File: config.mk
export PLATFORM = ihp-sg13g2
export DESIGN_NAME = uart_trx
export DESIGN_NICKNAME = d
export VERILOG_FILES = /design/src/rtl/uart_trx.sv
export SDC_FILE = /design/constraint.sdc
export NUM_CORES = 1
export LEC_CHECK = 0
export ABC_AREA = 1
export BUFFER_PORTS_ARGS = -buffer_cell sg13g2_buf_1
export CAP_MARGIN = 15
export CORE_MARGIN = 20
export CORE_UTILIZATION = 24
export DETAILED_ROUTE_END_ITERATION = 16
export PLACE_DENSITY_LB_ADDON = 0.1
export SLEW_MARGIN = 20
export SYNTH_ARGS = -nofsm -noshare
export SYNTH_HDL_FRONTEND = slang
export SYNTH_SLANG_ARGS = --single-unit
File: constraint.sdc
create_clock -name clk_i -period 1.4 [get_ports clk_i]
set_input_delay 0 -clock clk_i [delete_from_list [all_inputs] [get_ports clk_i]]
set_output_delay 0 -clock clk_i [all_outputs]
set_load 0.02 [all_outputs]
File: src/rtl/uart_trx.sv
// uart_trx: full-duplex UART transceiver with elaboration-time frame format.
// Each bit lasts num_ticks_g clock cycles. There is no external baud tick.
// Both paths reset from either rst_asy_n_i (asynchronous, active low) or
// rst_syn_i (synchronous, active high), and the two have the same effect.
// Optional feature: define UART_TRX_LOOPBACK_EN to add loopback_i, which
// routes the internal TX line into RX and holds tx_o high.
//
// TX / RX state table (shared encoding)
//   state    | meaning
//   S_IDLE   | line idle; TX waits for data_en_i, RX waits for a falling edge
//   S_START  | start bit (TX drives 0; RX confirms low at mid-bit)
//   S_DATA   | data bits, LSB first
//   S_PARITY | parity bit (never entered when parity_g = 0)
//   S_STOP   | stop bit(s); the last one ends the frame
`timescale 1ns/1ps
module uart_trx #(
    parameter int data_width_g = 8,
    parameter int parity_g     = 2,
    parameter int stop_bits_g  = 1,
    parameter int num_ticks_g  = 16
) (
    input  logic                    clk_i,
    input  logic                    rst_asy_n_i,
    input  logic                    rst_syn_i,
`ifdef UART_TRX_LOOPBACK_EN
    input  logic                    loopback_i,
`endif
    input  logic [data_width_g-1:0] data_i,
    input  logic                    data_en_i,
    output logic                    busy_o,
    output logic                    done_o,
    output logic                    tx_o,
    input  logic                    rx_i,
    output logic [data_width_g-1:0] rx_data_o,
    output logic                    rx_en_o,
    output logic                    rx_error_o
);

    localparam int TICK_W = $clog2(num_ticks_g);
    localparam int BIT_W  = $clog2(data_width_g);

    localparam logic [TICK_W-1:0] TICK_LAST = TICK_W'(num_ticks_g - 1);
    localparam logic [TICK_W-1:0] TICK_HALF = TICK_W'(num_ticks_g / 2 - 1);
    localparam logic [BIT_W-1:0]  BIT_LAST  = BIT_W'(data_width_g - 1);
    localparam logic              STOP_LAST = 1'(stop_bits_g - 1);
    localparam logic              PAR_EN    = (parity_g != 0);
    // Seed for the running XOR so the result is directly the expected parity bit.
    localparam logic              PAR_ODD   = (parity_g == 1);

    localparam logic [2:0] S_IDLE   = 3'd0;
    localparam logic [2:0] S_START  = 3'd1;
    localparam logic [2:0] S_DATA   = 3'd2;
    localparam logic [2:0] S_PARITY = 3'd3;
    localparam logic [2:0] S_STOP   = 3'd4;

    // ------------------------------------------------------------------
    // Transmit path
    // ------------------------------------------------------------------
    logic [2:0]              tx_state;
    logic [TICK_W-1:0]       tx_tick;
    logic [BIT_W-1:0]        tx_bit;
    logic                    tx_stop;
    logic [data_width_g-1:0] tx_shift;
    logic                    tx_par;
    logic                    tx_line;

    // TX frame sequencer: bit timer counts down, terminal count advances the bit.
    always_ff @(posedge clk_i or negedge rst_asy_n_i) begin
        if (!rst_asy_n_i) begin
            tx_state <= S_IDLE;
            tx_tick  <= '0;
            tx_bit   <= '0;
            tx_stop  <= 1'b0;
            tx_shift <= '0;
            tx_par   <= 1'b0;
            tx_line  <= 1'b1;
            busy_o   <= 1'b0;
            done_o   <= 1'b0;
        end else if (rst_syn_i) begin
            tx_state <= S_IDLE;
            tx_tick  <= '0;
            tx_bit   <= '0;
            tx_stop  <= 1'b0;
            tx_shift <= '0;
            tx_par   <= 1'b0;
            tx_line  <= 1'b1;
            busy_o   <= 1'b0;
            done_o   <= 1'b0;
        end else begin
            done_o <= 1'b0;
            if (tx_state == S_IDLE) begin
                if (data_en_i) begin
                    tx_shift <= data_i;
                    tx_par   <= (^data_i) ^ PAR_ODD;
                    tx_tick  <= TICK_LAST;
                    tx_line  <= 1'b0;
                    busy_o   <= 1'b1;
                    tx_state <= S_START;
                end
            end else if (tx_tick != '0) begin
                tx_tick <= tx_tick - 1'b1;
            end else begin
                tx_tick <= TICK_LAST;
                case (tx_state)
                    S_START: begin
                        tx_state <= S_DATA;
                        tx_line  <= tx_shift[0];
                        tx_bit   <= BIT_LAST;
                    end
                    S_DATA: begin
                        if (tx_bit != '0) begin
                            tx_bit   <= tx_bit - 1'b1;
                            tx_shift <= tx_shift >> 1;
                            tx_line  <= tx_shift[1];
                        end else if (PAR_EN) begin
                            tx_state <= S_PARITY;
                            tx_line  <= tx_par;
                        end else begin
                            tx_state <= S_STOP;
                            tx_line  <= 1'b1;
                            tx_stop  <= STOP_LAST;
                        end
                    end
                    S_PARITY: begin
                        tx_state <= S_STOP;
                        tx_line  <= 1'b1;
                        tx_stop  <= STOP_LAST;
                    end
                    S_STOP: begin
                        if (tx_stop != 1'b0) begin
                            tx_stop <= 1'b0;
                        end else begin
                            // Last cycle of the final stop bit: busy falls, done pulses.
                            tx_state <= S_IDLE;
                            busy_o   <= 1'b0;
                            done_o   <= 1'b1;
                        end
                    end
                    default: begin
                        tx_state <= S_IDLE;
                        tx_line  <= 1'b1;
                        busy_o   <= 1'b0;
                    end
                endcase
            end
        end
    end

    // ------------------------------------------------------------------
    // Line routing (loopback option)
    // ------------------------------------------------------------------
    logic rx_src;

`ifdef UART_TRX_LOOPBACK_EN
    assign tx_o   = loopback_i ? 1'b1 : tx_line;
    assign rx_src = loopback_i ? tx_line : rx_i;
`else
    assign tx_o   = tx_line;
    assign rx_src = rx_i;
`endif

    // ------------------------------------------------------------------
    // Receive path
    // ------------------------------------------------------------------
    logic rx_meta;
    logic rx_sync;
    logic rx_prev;
    logic rx_fall;

    // Two-flop synchronizer plus one history flop for edge detection; idles high.
    always_ff @(posedge clk_i or negedge rst_asy_n_i) begin
        if (!rst_asy_n_i) begin
            rx_meta <= 1'b1;
            rx_sync <= 1'b1;
            rx_prev <= 1'b1;
        end else if (rst_syn_i) begin
            rx_meta <= 1'b1;
            rx_sync <= 1'b1;
            rx_prev <= 1'b1;
        end else begin
            rx_meta <= rx_src;
            rx_sync <= rx_meta;
            rx_prev <= rx_sync;
        end
    end

    assign rx_fall = rx_prev & ~rx_sync;

    logic [2:0]              rx_state;
    logic [TICK_W-1:0]       rx_tick;
    logic [BIT_W-1:0]        rx_bit;
    logic                    rx_stop;
    logic [data_width_g-1:0] rx_shift;
    logic                    rx_par;
    logic                    rx_bad;

    // RX frame sequencer: half-bit delay to the start sample, then one sample per bit.
    always_ff @(posedge clk_i or negedge rst_asy_n_i) begin
        if (!rst_asy_n_i) begin
            rx_state   <= S_IDLE;
            rx_tick    <= '0;
            rx_bit     <= '0;
            rx_stop    <= 1'b0;
            rx_shift   <= '0;
            rx_par     <= 1'b0;
            rx_bad     <= 1'b0;
            rx_data_o  <= '0;
            rx_en_o    <= 1'b0;
            rx_error_o <= 1'b0;
        end else if (rst_syn_i) begin
            rx_state   <= S_IDLE;
            rx_tick    <= '0;
            rx_bit     <= '0;
            rx_stop    <= 1'b0;
            rx_shift   <= '0;
            rx_par     <= 1'b0;
            rx_bad     <= 1'b0;
            rx_data_o  <= '0;
            rx_en_o    <= 1'b0;
            rx_error_o <= 1'b0;
        end else begin
            rx_en_o    <= 1'b0;
            rx_error_o <= 1'b0;
            if (rx_state == S_IDLE) begin
                if (rx_fall) begin
                    rx_state <= S_START;
                    rx_tick  <= TICK_HALF;
                end
            end else if (rx_tick != '0) begin
                rx_tick <= rx_tick - 1'b1;
            end else begin
                rx_tick <= TICK_LAST;
                case (rx_state)
                    S_START: begin
                        if (rx_sync) begin
                            // Line back high at mid start bit: glitch, not a frame.
                            rx_state <= S_IDLE;
                        end else begin
                            rx_state <= S_DATA;
                            rx_bit   <= BIT_LAST;
                            rx_par   <= PAR_ODD;
                            rx_bad   <= 1'b0;
                        end
                    end
                    S_DATA: begin
                        rx_shift <= {rx_sync, rx_shift[data_width_g-1:1]};
                        rx_par   <= rx_par ^ rx_sync;
                        if (rx_bit != '0) begin
                            rx_bit <= rx_bit - 1'b1;
                        end else if (PAR_EN) begin
                            rx_state <= S_PARITY;
                        end else begin
                            rx_state <= S_STOP;
                            rx_stop  <= STOP_LAST;
                        end
                    end
                    S_PARITY: begin
                        rx_bad   <= (rx_sync != rx_par);
                        rx_state <= S_STOP;
                        rx_stop  <= STOP_LAST;
                    end
                    S_STOP: begin
                        if (rx_stop != 1'b0) begin
                            rx_bad  <= rx_bad | ~rx_sync;
                            rx_stop <= 1'b0;
                        end else begin
                            if (rx_bad || !rx_sync) begin
                                rx_error_o <= 1'b1;
                            end else begin
                                rx_data_o <= rx_shift;
                                rx_en_o   <= 1'b1;
                            end
                            rx_state <= S_IDLE;
                        end
                    end
                    default: begin
                        rx_state <= S_IDLE;
                    end
                endcase
            end
        end
    end

endmodule

After elaboration in Yosys (flattened, before gate mapping) --
Index checks and enable logic that the tools add are counted.
Cells by class: add/sub/neg operators 4, eq/ne operators 29, multiplexer cells 103, bitwise gates (word level) 4, reductions and logical operators 37
Operators with widths (number):
- 8-bit two-way mux | 16
- 3-bit two-way mux | 21
- 1-bit two-way mux | 49
- 4-bit two-way mux | 8
- 3-bit inequality test, second input constant | 9
- 3-bit one-hot mux with 4 select lines | 2
- 4-bit AND reduction | 6
- 3-bit nonzero test | 6
- 4-bit inequality test, second input constant | 4
- 5-bit AND reduction | 3
- 3-bit by 2-bit equality test with 1-bit output, second input constant | 4
- 2-bit inequality test, second input constant | 6
- 3-bit one-hot mux with 2 select lines | 2
- 3-bit AND reduction | 4
- 2-bit nonzero test | 6
- 4-bit nonzero test | 3
- 8-bit XOR reduction | 1
- 4-bit by 1-bit subtractor with 4-bit output, second input constant | 2
- 3-bit by 1-bit equality test with 1-bit output, second input constant | 2
- 3-bit equality test, second input constant | 2
- 3-bit zero test | 2
- 1-bit one-hot mux with 3 select lines | 2
- 3-bit by 1-bit subtractor with 3-bit output, second input constant | 2
- 1-bit one-hot mux with 2 select lines | 2
- other kinds (12) | 13
Storage, ports and cells: bits in registers 57, bits of input ports 13, output and inout bits 13, logic and storage cells 199

Longest topological paths before layout --
Gate-level depths: netlist of the first run.
depth in word-level cells 8, depth in mapped cells 8, gate-level depth less buffers 8

Least setup slack after synthesis of the first run --
No wires, ideal clock.
kind reg-to-reg, start reg tx_state[0], end reg tx_shift[5], library setup time 129 ps, arrival 891 ps, data required time 1271 ps, path slack 380 ps, cell stages (with the launch flop) 9, path buffers 1, clock period less this slack 1020 ps, path through dfrbpq_1 nor2_2 nand3_1 inv_2 a21oi_2 nand2_2 buf_8 nand2_2 o21ai_1
Between the ends: longest elaborated chain between the ends 3, elaborated cells on any way between the ends 9, those cells by class 3 x eq/ne; 2 x mux; 4 x reduce/logical
RTL lines:
- start: declaration | RTL line 59 | logic [2:0] tx_state;
- start signal: assignment | RTL line 70 | tx_state <= S_IDLE;
- start signal: assignment | RTL line 80 | tx_state <= S_IDLE;
- start signal: assignment | RTL line 98 | tx_state <= S_START;
- 3-bit by 2-bit equality test with 1-bit output or 3-bit zero test (tied branches) | RTL line 104, 91
- 3-bit nonzero test (no source line) (tied with other cells)
- 4-bit AND reduction (no source line) or 8-bit two-way mux (tied branches)
- end signal: assignment | RTL line 93 | tx_shift <= data_i;
- end signal: assignment | RTL line 113 | tx_shift <= tx_shift >> 1;
- end: declaration | RTL line 63 | logic [data_width_g-1:0] tx_shift;
Parallel ways exist; a longest one is shown, timed or not. A chain may end at the register's enable or synchronous reset.

Worst setup path after layout of the first run --
start reg rx_tick[1], end reg rx_data_o[3]
Between the ends: longest elaborated chain between the ends 3
RTL lines:
- start: declaration | RTL line 190 | logic [TICK_W-1:0] rx_tick;
- start signal: assignment | RTL line 230 | rx_tick <= rx_tick - 1'b1;
- 4-bit nonzero test | RTL line 229 | end else if (rx_tick != '0) begin
- 2-bit inequality test (no source line)
- 5-bit AND reduction (no source line)
- end signal: assignment | RTL line 270 | rx_data_o <= rx_shift;
- end: declaration | RTL line 34 | output logic [data_width_g-1:0] rx_data_o,
Every way passes these cells.

==> results.py, run 1 <==
metrics = {
    "outcome": {
        "outcome": "complete, no violations",
    },
    "place": {
        "place_congestion": 0.4778,
        "dp_hpwl_um": 7534,
        "placed_cell_area_sq_um": 5412,
        "portBuffers": 25,
    },
    "timing": {
        "drv_fanout": 0,
        "fin_crit_ns": 1.203,
        "rsz0062_at_grt": "no",
        "max_freq_ghz": 0.8315,
        "fin_crit_sh_pct": 85.90,
        "skew_ns": 0.004004,
        "slew_headroom_pct": 88.03,
        "setup_tns_ns": 0,
        "finalHoldViolations": 0,
        "setup_violations": 0,
        "slew_viol_final": 0,
        "worstMarginPinSlew_ns": 0.3001,
    },
    "synth": {
        "syn_nets": 361,
        "yosysTopAreaCell": "dfrbpq_1",
        "synth_ff_type": "dfrbpq_1",
        "synth_top_area_share_pct": 52.24,
        "syn_area_sq_um": 5158,
        "ys_seq_area_share_pct": 52.24,
        "synthTopCellsByArea": "dfrbpq_1, nand2_1, o21ai_1",
        "yosysMostFrequentCell": "nand2_1",
        "synth_common_cells": "nand2_1, dfrbpq_1, o21ai_1",
        "yosysWarningCount": 1,
        "synth_seq_cells": 55,
        "synthCells": 348,
        "ys_types": 26,
        "syn_avg_cell_area_sq_um": 14.82,
    },
    "floorplanning": {
        "dieArea_sq_um": 34820,
        "boundaryPins": 26,
        "row_count": 38,
        "n_tap_cell": 0,
        "die_x_um": 186.6,
        "initial_core_util_pct": 24.53,
        "fp.dieH_um": 186.6,
        "coreArea_sq_um": 21030,
    },
    "final_layout": {
        "fin_nets": 414,
        "drive_gt1_share_pct": 5.250,
        "antenna_cells": 0,
        "design_area_sq_um": 5646,
        "fillers": 1473,
        "syn2layout_area_growth_pct": 9.462,
    },
    "clock_tree": {
        "ctsHoldBuffers": 1,
        "cts_tree": "built",
        "cts_root_buffer": "buf_8",
        "cts_post_setup_buffers_inserted": 0,
        "ctsResizeCount": 0,
        "cts_max_level": 3,
        "worstSkewPairLatency_ns": 0.18,
        "cts_buffers": 9,
        "path_clk_slew_ns": 0.03,
        "cts_buffer_depth": 2,
        "cts_sinks": 55,
    },
    "power_and_ir_drop": {
        "pwr-share-comb_pct": 25.9,
        "swShare_pct": 28.26,
        "internal-power_w": 0.003736,
        "p_leak_nw": 975.5,
        "ir_drop_mv": 22.17,
        "p_clk_share_pct": 16.6,
        "seqPwrFrac_pct": 57.5,
        "power_switching_w": 0.001472,
        "p_per_area_nw_per_um2": 922.6,
    },
    "worst_setup_path": {
        "slowest_delay_ns": 0.27,
        "cpLargestDelayFamily": "compound AO/OA/AOI/OAI gates",
        "crit_buf_inv": 2,
        "ff2ff_path_depth": 6,
        "path_depth": 6,
        "worstPathCellList": "inv_1 -> nand4_1 -> a21oi_1 -> buf_1 -> a21oi_1 -> nor2_1",
        "critPathMaxFanout": 7,
        "crit_top_cell": "a21oi_1",
        "cp-end-kind": "flop",
        "arrival_ns": 1.26,
        "cp_data_required_time_ns": 1.45,
        "cpMaxStageDelayCell": "a21oi_1",
        "worst-setup-path-type": "flop to flop",
        "start_kind": "flop",
    },
    "route": {
        "drt-pass1-iter-count": 4,
        "viasPerCell": 5.963,
        "ant_nets": 0,
        "vias": 2385,
        "drt_iter0_drc": 46,
        "routedWlPerCell_um": 24.09,
        "drc": 0,
        "finalWirelength_um": 9634,
    },
    "grt": {
        "antenna_found_initial": 0,
        "use_metal3_pct": 7.259,
        "grt_max_degree": 9,
        "grt_use_metal2_pct": 8.606,
        "first_global_vias": 2567,
        "grt-busiest-layer": "Metal2",
        "gr-usage-metal4_pct": 0,
        "globalRouteTotalUtil_pct": 3.939,
        "grt_overflow": 0,
        "grt_pass1_wl_um": 15550,
    },
    "run": {
        "maxCapViolations": 0,
    },
    "min_path": {
        "min_path_type": "primary input to flop",
        "hold_depth": 3,
    },
}
==> layer usage <==
layer / vias to the layer above / wire length (um)
Metal2: 1092 / 4803
Metal4: 0 / 36
Metal1: 1281 / -
Metal5: - / 0
Metal3: 12 / 4794
==> worst register-to-register path: cells and delay by family (launching register included) <==
family,cells,stage delay (ns)
AOI/OAI and AO/OA,2,0.36
buffers and inverters,2,0.28
DFF,1,0.20
and+or+nand+nor,2,0.25
==> final cells by class <==
class / instances / area, sq um / share of cell area [%]
sequential: 55 / 2694 / 47.72
multi-input combinational: 255 / 2199 / 38.95
timing repair buffer: 49 / 364.7 / 6.459
clock buffer: 9 / 212.3 / 3.760
inverter: 31 / 170.6 / 3.021
clock inverter: 1 / 5.443 / 0.09640
==> cell usage in the layout (no fill, tap or decap), types with 7 or more instances in the layout <==
master,synthesis,routed
nor2b_1,14,14
a22oi_1,7,7
inv_1,30,31
buf_8,2,9
nand3_1,17,17
xnor2_1,8,8
dfrbpq_1,55,55
o21ai_1,35,35
buf_1,2,48
nor2_1,30,30
a21oi_1,21,21
nand2_1,94,94
==> power by group through the flow <==
stage | sequential (W) | combinational, W | clock (W)
5_1_grt | 0.00303 | 0.00156 | 0.000951
4_1_cts | 0.00300 | 0.00137 | 0.000900
3_5_place_dp | 0.00302 | 0.00137 | 0
3_3_place_gp | 0.00302 | 0.00138 | 0
2_1_floorplan | 0.00304 | 0.000959 | 0
6_report | 0.00299 | 0.00135 | 0.000865
==> final timing paths <==
| kind | start | to | slack [ns] |
|---|---|---|---|
| min in group asynchronous | rst_asy_n_i | tx_shift[0] | 0.25 |
| setup / recovery | rx_tick[1] | rx_data_o[3] | 0.20 |
| setup reg to reg | rx_tick[1] | rx_data_o[3] | 0.20 |
| hold reg to reg | rx_meta | rx_sync | 0.26 |
| max in group asynchronous | rst_asy_n_i | tx_tick[0] | 0.84 |
| hold / removal | data_i[7] | tx_shift[7] | 0.04 |
==> sequential cells by signal, indices dropped and copies added (netlist names), 3 cells and up <==
signal	cells
tx_shift	8
rx_state	3
tx_bit	3
rx_tick	4
rx_data_o	8
rx_bit	3
tx_tick	4
tx_state	3
rx_shift	8
==> stage by stage <==
step / std cells / hold WS, ns / setup slack [ns] / total power, W / utilization, %
detailed placement: 389 / 0.1217 / 0.1903 / 0.004385 / 25.74
CTS: 400 / 0.03213 / 0.1863 / 0.005271 / 26.85
floorplan: 348 / 0.05286 / 0.3804 / 0.003997 / -
global placement: 389 / 0.1167 / 0.1979 / 0.004402 / 25.74
finish: 400 / 0.03510 / 0.1974 / 0.005209 / 26.85
global route: 400 / 0.03952 / 0.03846 / 0.005542 / 26.85
==> cells by family (layout without fill, tap and decap cells) <==
group / count (synthesis) / in the layout / share of synthesized area (%)
DFF: 55 / 55 / 52.24
buffers and inverters: 38 / 90 / 5.136
AOI/OAI and AO/OA: 65 / 65 / 11.88
xor gates and xnor gates: 9 / 9 / 2.533
and+or+nand+nor: 181 / 181 / 28.21
Note: power is estimated with default switching activity, not from simulation.
==> inputs of run 2 (changes only) <==
Settings changed: ABC_AREA 1 to 0.
==> results.py, run 2 <==
metrics = {
    "synth": {
        "synth_common_cells": "dfrbpq_1, nand2_1, mux2_1",
        "synthTopCellsByArea": "dfrbpq_1, mux2_1, a21oi_1",
        "syn_avg_cell_area_sq_um": 17.91,
        "synth_ff_type": "dfrbpq_1",
        "ys_types": 30,
        "synth_seq_cells": 55,
        "synth_top_area_share_pct": 52.96,
        "yosysMostFrequentCell": "dfrbpq_1",
        "synthCells": 284,
        "syn_area_sq_um": 5088,
        "yosysWarningCount": 1,
        "syn_nets": 297,
        "ys_seq_area_share_pct": 52.96,
        "yosysTopAreaCell": "dfrbpq_1",
    },
    "power_and_ir_drop": {
        "pwr-share-comb_pct": 23.8,
        "internal-power_w": 0.003535,
        "p_per_area_nw_per_um2": 829.2,
        "seqPwrFrac_pct": 58.1,
        "swShare_pct": 24.32,
        "p_clk_share_pct": 18.1,
        "power_switching_w": 0.001136,
        "ir_drop_mv": 7.263,
        "p_leak_nw": 931.8,
    },
    "timing": {
        "setup_tns_ns": 0,
        "finalHoldViolations": 0,
        "fin_crit_sh_pct": 89.43,
        "drv_fanout": 0,
        "skew_ns": 0.001242,
        "max_freq_ghz": 0.7987,
        "whs_ns": 0.1199,
        "rsz0062_at_grt": "no",
        "fin_crit_ns": 1.252,
        "worstMarginPinSlew_ns": 0.4590,
        "setup_violations": 0,
        "slew_headroom_pct": 81.69,
        "slew_viol_final": 0,
    },
    "worst_setup_path": {
        "arrival_ns": 1.31,
        "cp_data_required_time_ns": 1.46,
        "worst-setup-path-type": "flop to flop",
        "critPathMaxFanout": 8,
        "cp-end-kind": "flop",
        "start_kind": "flop",
    },
    "floorplanning": {
        "initial_core_util_pct": 25.09,
        "boundaryPins": 26,
        "row_count": 37,
        "die_x_um": 185.6,
        "n_tap_cell": 0,
        "dieArea_sq_um": 34450,
        "coreArea_sq_um": 20270,
        "fp.dieH_um": 185.6,
    },
    "clock_tree": {
        "cts_sinks": 55,
        "cts_root_buffer": "buf_8",
        "cts_max_level": 3,
        "cts_post_setup_buffers_inserted": 0,
        "ctsHoldBuffers": 1,
        "path_clk_slew_ns": 0.03,
        "cts_buffer_depth": 2,
        "cts_buffers": 9,
        "cts_tree": "built",
        "worstSkewPairLatency_ns": 0.17,
        "ctsResizeCount": 0,
    },
    "grt": {
        "grt_overflow": 0,
        "globalRouteTotalUtil_pct": 3.781,
        "grt_max_degree": 9,
        "grt_pass1_wl_um": 14690,
        "antenna_found_initial": 0,
        "first_global_vias": 2373,
    },
    "final_layout": {
        "syn2layout_area_growth_pct": 10.73,
        "drive_gt1_share_pct": 5.491,
        "seq_area_sq_um": 2694,
        "layout_commonest_cell": "buf_1",
        "fillers": 1399,
        "multi_input_comb_area_sq_um": 2170,
        "reg_top3": "rx_data_o x8, rx_shift x8, tx_shift x8",
        "antenna_cells": 0,
        "final_cell_mix": "buf_1, dfrbpq_1, nand2_1",
        "fin_nets": 360,
    },
    "outcome": {
        "outcome": "complete, no violations",
    },
    "route": {
        "drt-pass1-iter-count": 4,
        "drc": 0,
        "finalWirelength_um": 9117,
        "viasPerCell": 6.049,
        "routedWlPerCell_um": 26.35,
        "drt_iter0_drc": 66,
        "ant_nets": 0,
        "vias": 2093,
    },
    "run": {
        "maxCapViolations": 0,
    },
    "min_path": {
        "min_path_type": "primary input to flop",
    },
    "place": {
        "portBuffers": 25,
        "place_congestion": 0.4724,
        "dp_hpwl_um": 7031,
    },
}
-- run 2: worst max-delay path, stage by stage, from the launching register on --
cell      delay [ns]
dfrbpq_1        0.22
nor3_2          0.12
and2_1          0.15
nand3_1         0.14
o21ai_1         0.12
buf_2           0.19
mux2_1          0.19
-- run 2: per-layer routing --
metal	wire length, um	GRT usage, %	up-vias
Metal4	21	0	2
Metal2	4743	8.690	930
Metal3	4349	6.637	10
Metal5	3	0	-
Metal1	-	-	1151
-- run 2: final timing paths --
kind / to / cells after the start / from / slack, ns
setup / recovery: rx_data_o[6] / 6 / rx_tick[0] / 0.15
hold / removal: tx_shift[7] / 3 / data_i[7] / 0.12
setup reg to reg: rx_data_o[6] / 6 / rx_tick[0] / 0.15
hold reg to reg: rx_sync / 1 / rx_meta / 0.26
max in group asynchronous: tx_o / 3 / rst_asy_n_i / 0.83
min in group asynchronous: rx_data_o[6] / 1 / rst_asy_n_i / 0.14
-- run 2: final cells by class --
class / count / share of cell area [%]
Clock inverter: 1 / 0.09662
Inverter: 9 / 0.8696
Sequential cell: 55 / 47.83
Timing Repair Buffer: 65 / 8.921
Multi-Input combinational cell: 207 / 38.52
Clock buffer: 9 / 3.768
-- run 2: logic make-up (layout without fill, tap and decap cells) --
family / Yosys count / count (layout) / synth area share (%)
buffers and inverters: 22 / 84 / 4.387
xor gates and xnor gates: 11 / 11 / 3.138
muxes: 25 / 25 / 8.916
DFF: 55 / 55 / 52.96
and+or+nand+nor: 118 / 118 / 20.69
AOI/OAI and AO/OA: 53 / 53 / 9.912
-- run 2: stage by stage --
step                      utilization, %  area [sq um]  instances  setup WS, ns  power (W)
after floorplan                        -          5088        284        0.2134   0.003512
after global placement             26.63          5400        335        0.1489   0.003868
after detailed placement           26.63          5400        335        0.1628   0.003862
after CTS                          27.79          5634        346        0.1472   0.004736
after global routing               27.79          5634        346       0.04968   0.004950
final                              27.79          5634        346        0.1480   0.004672
-- run 2: power groups by stage --
stage	Clock (W)	Combinational (W)	Sequential, W
2_1_floorplan	0	0.000810	0.00270
3_3_place_gp	0	0.00113	0.00274
3_5_place_dp	0	0.00112	0.00274
4_1_cts	0.000887	0.00113	0.00272
5_1_grt	0.000947	0.00126	0.00274
6_report	0.000848	0.00111	0.00271
==> inputs of run 3 (changes only) <==
Settings changed: BUFFER_PORTS_ARGS -buffer_cell sg13g2_buf_1 to not set, DONT_BUFFER_PORTS set to 1.
==> results.py, run 3 (same netlist as run 2, synthesis figures left out) <==
metrics = {
    "outcome": {
        "outcome": "complete, but fails checks",
        "violations": "fanout limit",
    },
    "place": {
        "portBuffers": 0,
        "dp_hpwl_um": 6017,
        "place_congestion": 0.4777,
        "dp_slack_ns": 0.1637,
    },
    "timing": {
        "finalHoldViolations": 0,
        "rsz0062_at_grt": "no",
        "slew_viol_final": 0,
        "slew_headroom_pct": 87.56,
        "fin_crit_sh_pct": 88.38,
        "worstMarginPinSlew_ns": 0.3120,
        "layout_setup_ws_ns": 0.1627,
        "drv_fanout": 1,
        "whs_ns": 0.01801,
        "skew_ns": 0.002912,
        "fin_crit_ns": 1.237,
        "setup_violations": 0,
        "max_freq_ghz": 0.8082,
        "setup_tns_ns": 0,
    },
    "floorplanning": {
        "fp.dieH_um": 185.6,
        "dieArea_sq_um": 34450,
        "n_tap_cell": 0,
        "row_count": 37,
        "die_x_um": 185.6,
        "coreArea_sq_um": 20270,
        "initial_core_util_pct": 25.09,
        "boundaryPins": 26,
    },
    "worst_setup_path": {
        "critPathMaxFanout": 8,
        "start_kind": "flop",
        "arrival_ns": 1.30,
        "cp-end-kind": "flop",
        "cp_data_required_time_ns": 1.46,
        "worst-setup-path-type": "flop to flop",
    },
    "final_layout": {
        "seq_area_sq_um": 2694,
        "layout_commonest_cell": "dfrbpq_1",
        "antenna_cells": 0,
        "syn2layout_area_growth_pct": 7.347,
        "reg_top3": "rx_data_o x8, rx_shift x8, tx_shift x8",
        "fin_nets": 327,
        "fillers": 1386,
        "drive_gt1_share_pct": 5.431,
        "final_cell_mix": "dfrbpq_1, nand2_1, mux2_1",
        "multi_input_comb_area_sq_um": 2170,
    },
    "route": {
        "ant_nets": 0,
        "drt_iter0_drc": 62,
        "vias": 2040,
        "routedWlPerCell_um": 30.82,
        "drc": 0,
        "drt-pass1-iter-count": 4,
        "viasPerCell": 6.518,
        "finalWirelength_um": 9646,
    },
    "power_and_ir_drop": {
        "p_clk_share_pct": 18.6,
        "pwr-share-comb_pct": 22.9,
        "p_leak_nw": 947.7,
        "internal-power_w": 0.003515,
        "p_per_area_nw_per_um2": 856.3,
        "swShare_pct": 24.83,
        "power_switching_w": 0.001161,
        "seqPwrFrac_pct": 58.5,
        "ir_drop_mv": 8.126,
    },
    "clock_tree": {
        "cts_buffer_depth": 2,
        "cts_root_buffer": "buf_8",
        "cts_sinks": 55,
        "worstSkewPairLatency_ns": 0.18,
        "ctsResizeCount": 0,
        "cts_tree": "built",
        "ctsHoldBuffers": 6,
        "cts_max_level": 3,
        "cts_post_setup_buffers_inserted": 0,
        "cts_buffers": 9,
        "path_clk_slew_ns": 0.03,
    },
    "min_path": {
        "min_path_type": "primary input to flop",
    },
    "grt": {
        "grt_max_degree": 56,
        "grt_pass1_wl_um": 14690,
        "grt_overflow": 0,
        "globalRouteTotalUtil_pct": 3.916,
        "antenna_found_initial": 0,
        "first_global_vias": 2165,
    },
    "run": {
        "maxCapViolations": 0,
    },
}
run 3: power groups by stage:
stage          clock network [W]  logic (W)  registers (W)
5_1_grt                 0.000959    0.00121        0.00277
2_1_floorplan                  0   0.000810        0.00270
3_5_place_dp                   0    0.00102        0.00276
3_3_place_gp                   0    0.00102        0.00276
6_report                0.000871    0.00107        0.00274
4_1_cts                 0.000901    0.00105        0.00274
run 3: final cells by class:
type	instances	share of cell area [%]
Inverter	9	0.8970
Clock buffer	9	3.887
Clock inverter	1	0.09967
Sequential cell	55	49.34
Timing Repair Buffer	32	6.047
Multi-Input combinational cell	207	39.73
run 3: stage by stage:
stage          utilization (%)  area, sq um  instances  power, W
2_1_floorplan                -         5088        284  0.003512
3_3_place_gp             24.94         5057        290  0.003785
3_5_place_dp             24.94         5057        290  0.003780
4_1_cts                  26.50         5372        306  0.004690
5_1_grt                  26.94         5461        313  0.004934
6_report                 26.94         5461        313  0.004677
run 3: path summary, 6_finish.rpt:
kind / start / endpoint / slack (ns) / cells after the start
worst max-delay path: rx_tick[0] / rx_data_o[7] / 0.16 / 6
worst min register to register: rx_meta / rx_sync / 0.26 / 1
worst min-delay path: rst_syn_i / rx_shift[7] / 0.02 / 3
worst max register to register: rx_tick[0] / rx_data_o[7] / 0.16 / 6
min in group asynchronous: rst_asy_n_i / rx_shift[5] / 0.07 / 1
max in group asynchronous: rst_asy_n_i / tx_bit[0] / 1.29 / 1
run 3: critical path: stages, from the launching register on:
cell and delay [ns]:
dfrbpq_1 0.22, nor3_2 0.12, and2_1 0.15, nand3_1 0.14
o21ai_1 0.12, buf_2 0.19, mux2_1 0.19
run 3: routing by layer:
layer / up-vias / routed length, um / part of all wire, % / global-route usage, %
Metal5: - / 0 / 0 / 0
Metal4: 0 / 48 / 0.50 / 0
Metal3: 8 / 4818 / 50 / 6.872
Metal2: 946 / 4779 / 50 / 9.006
Metal1: 1086 / - / - / -
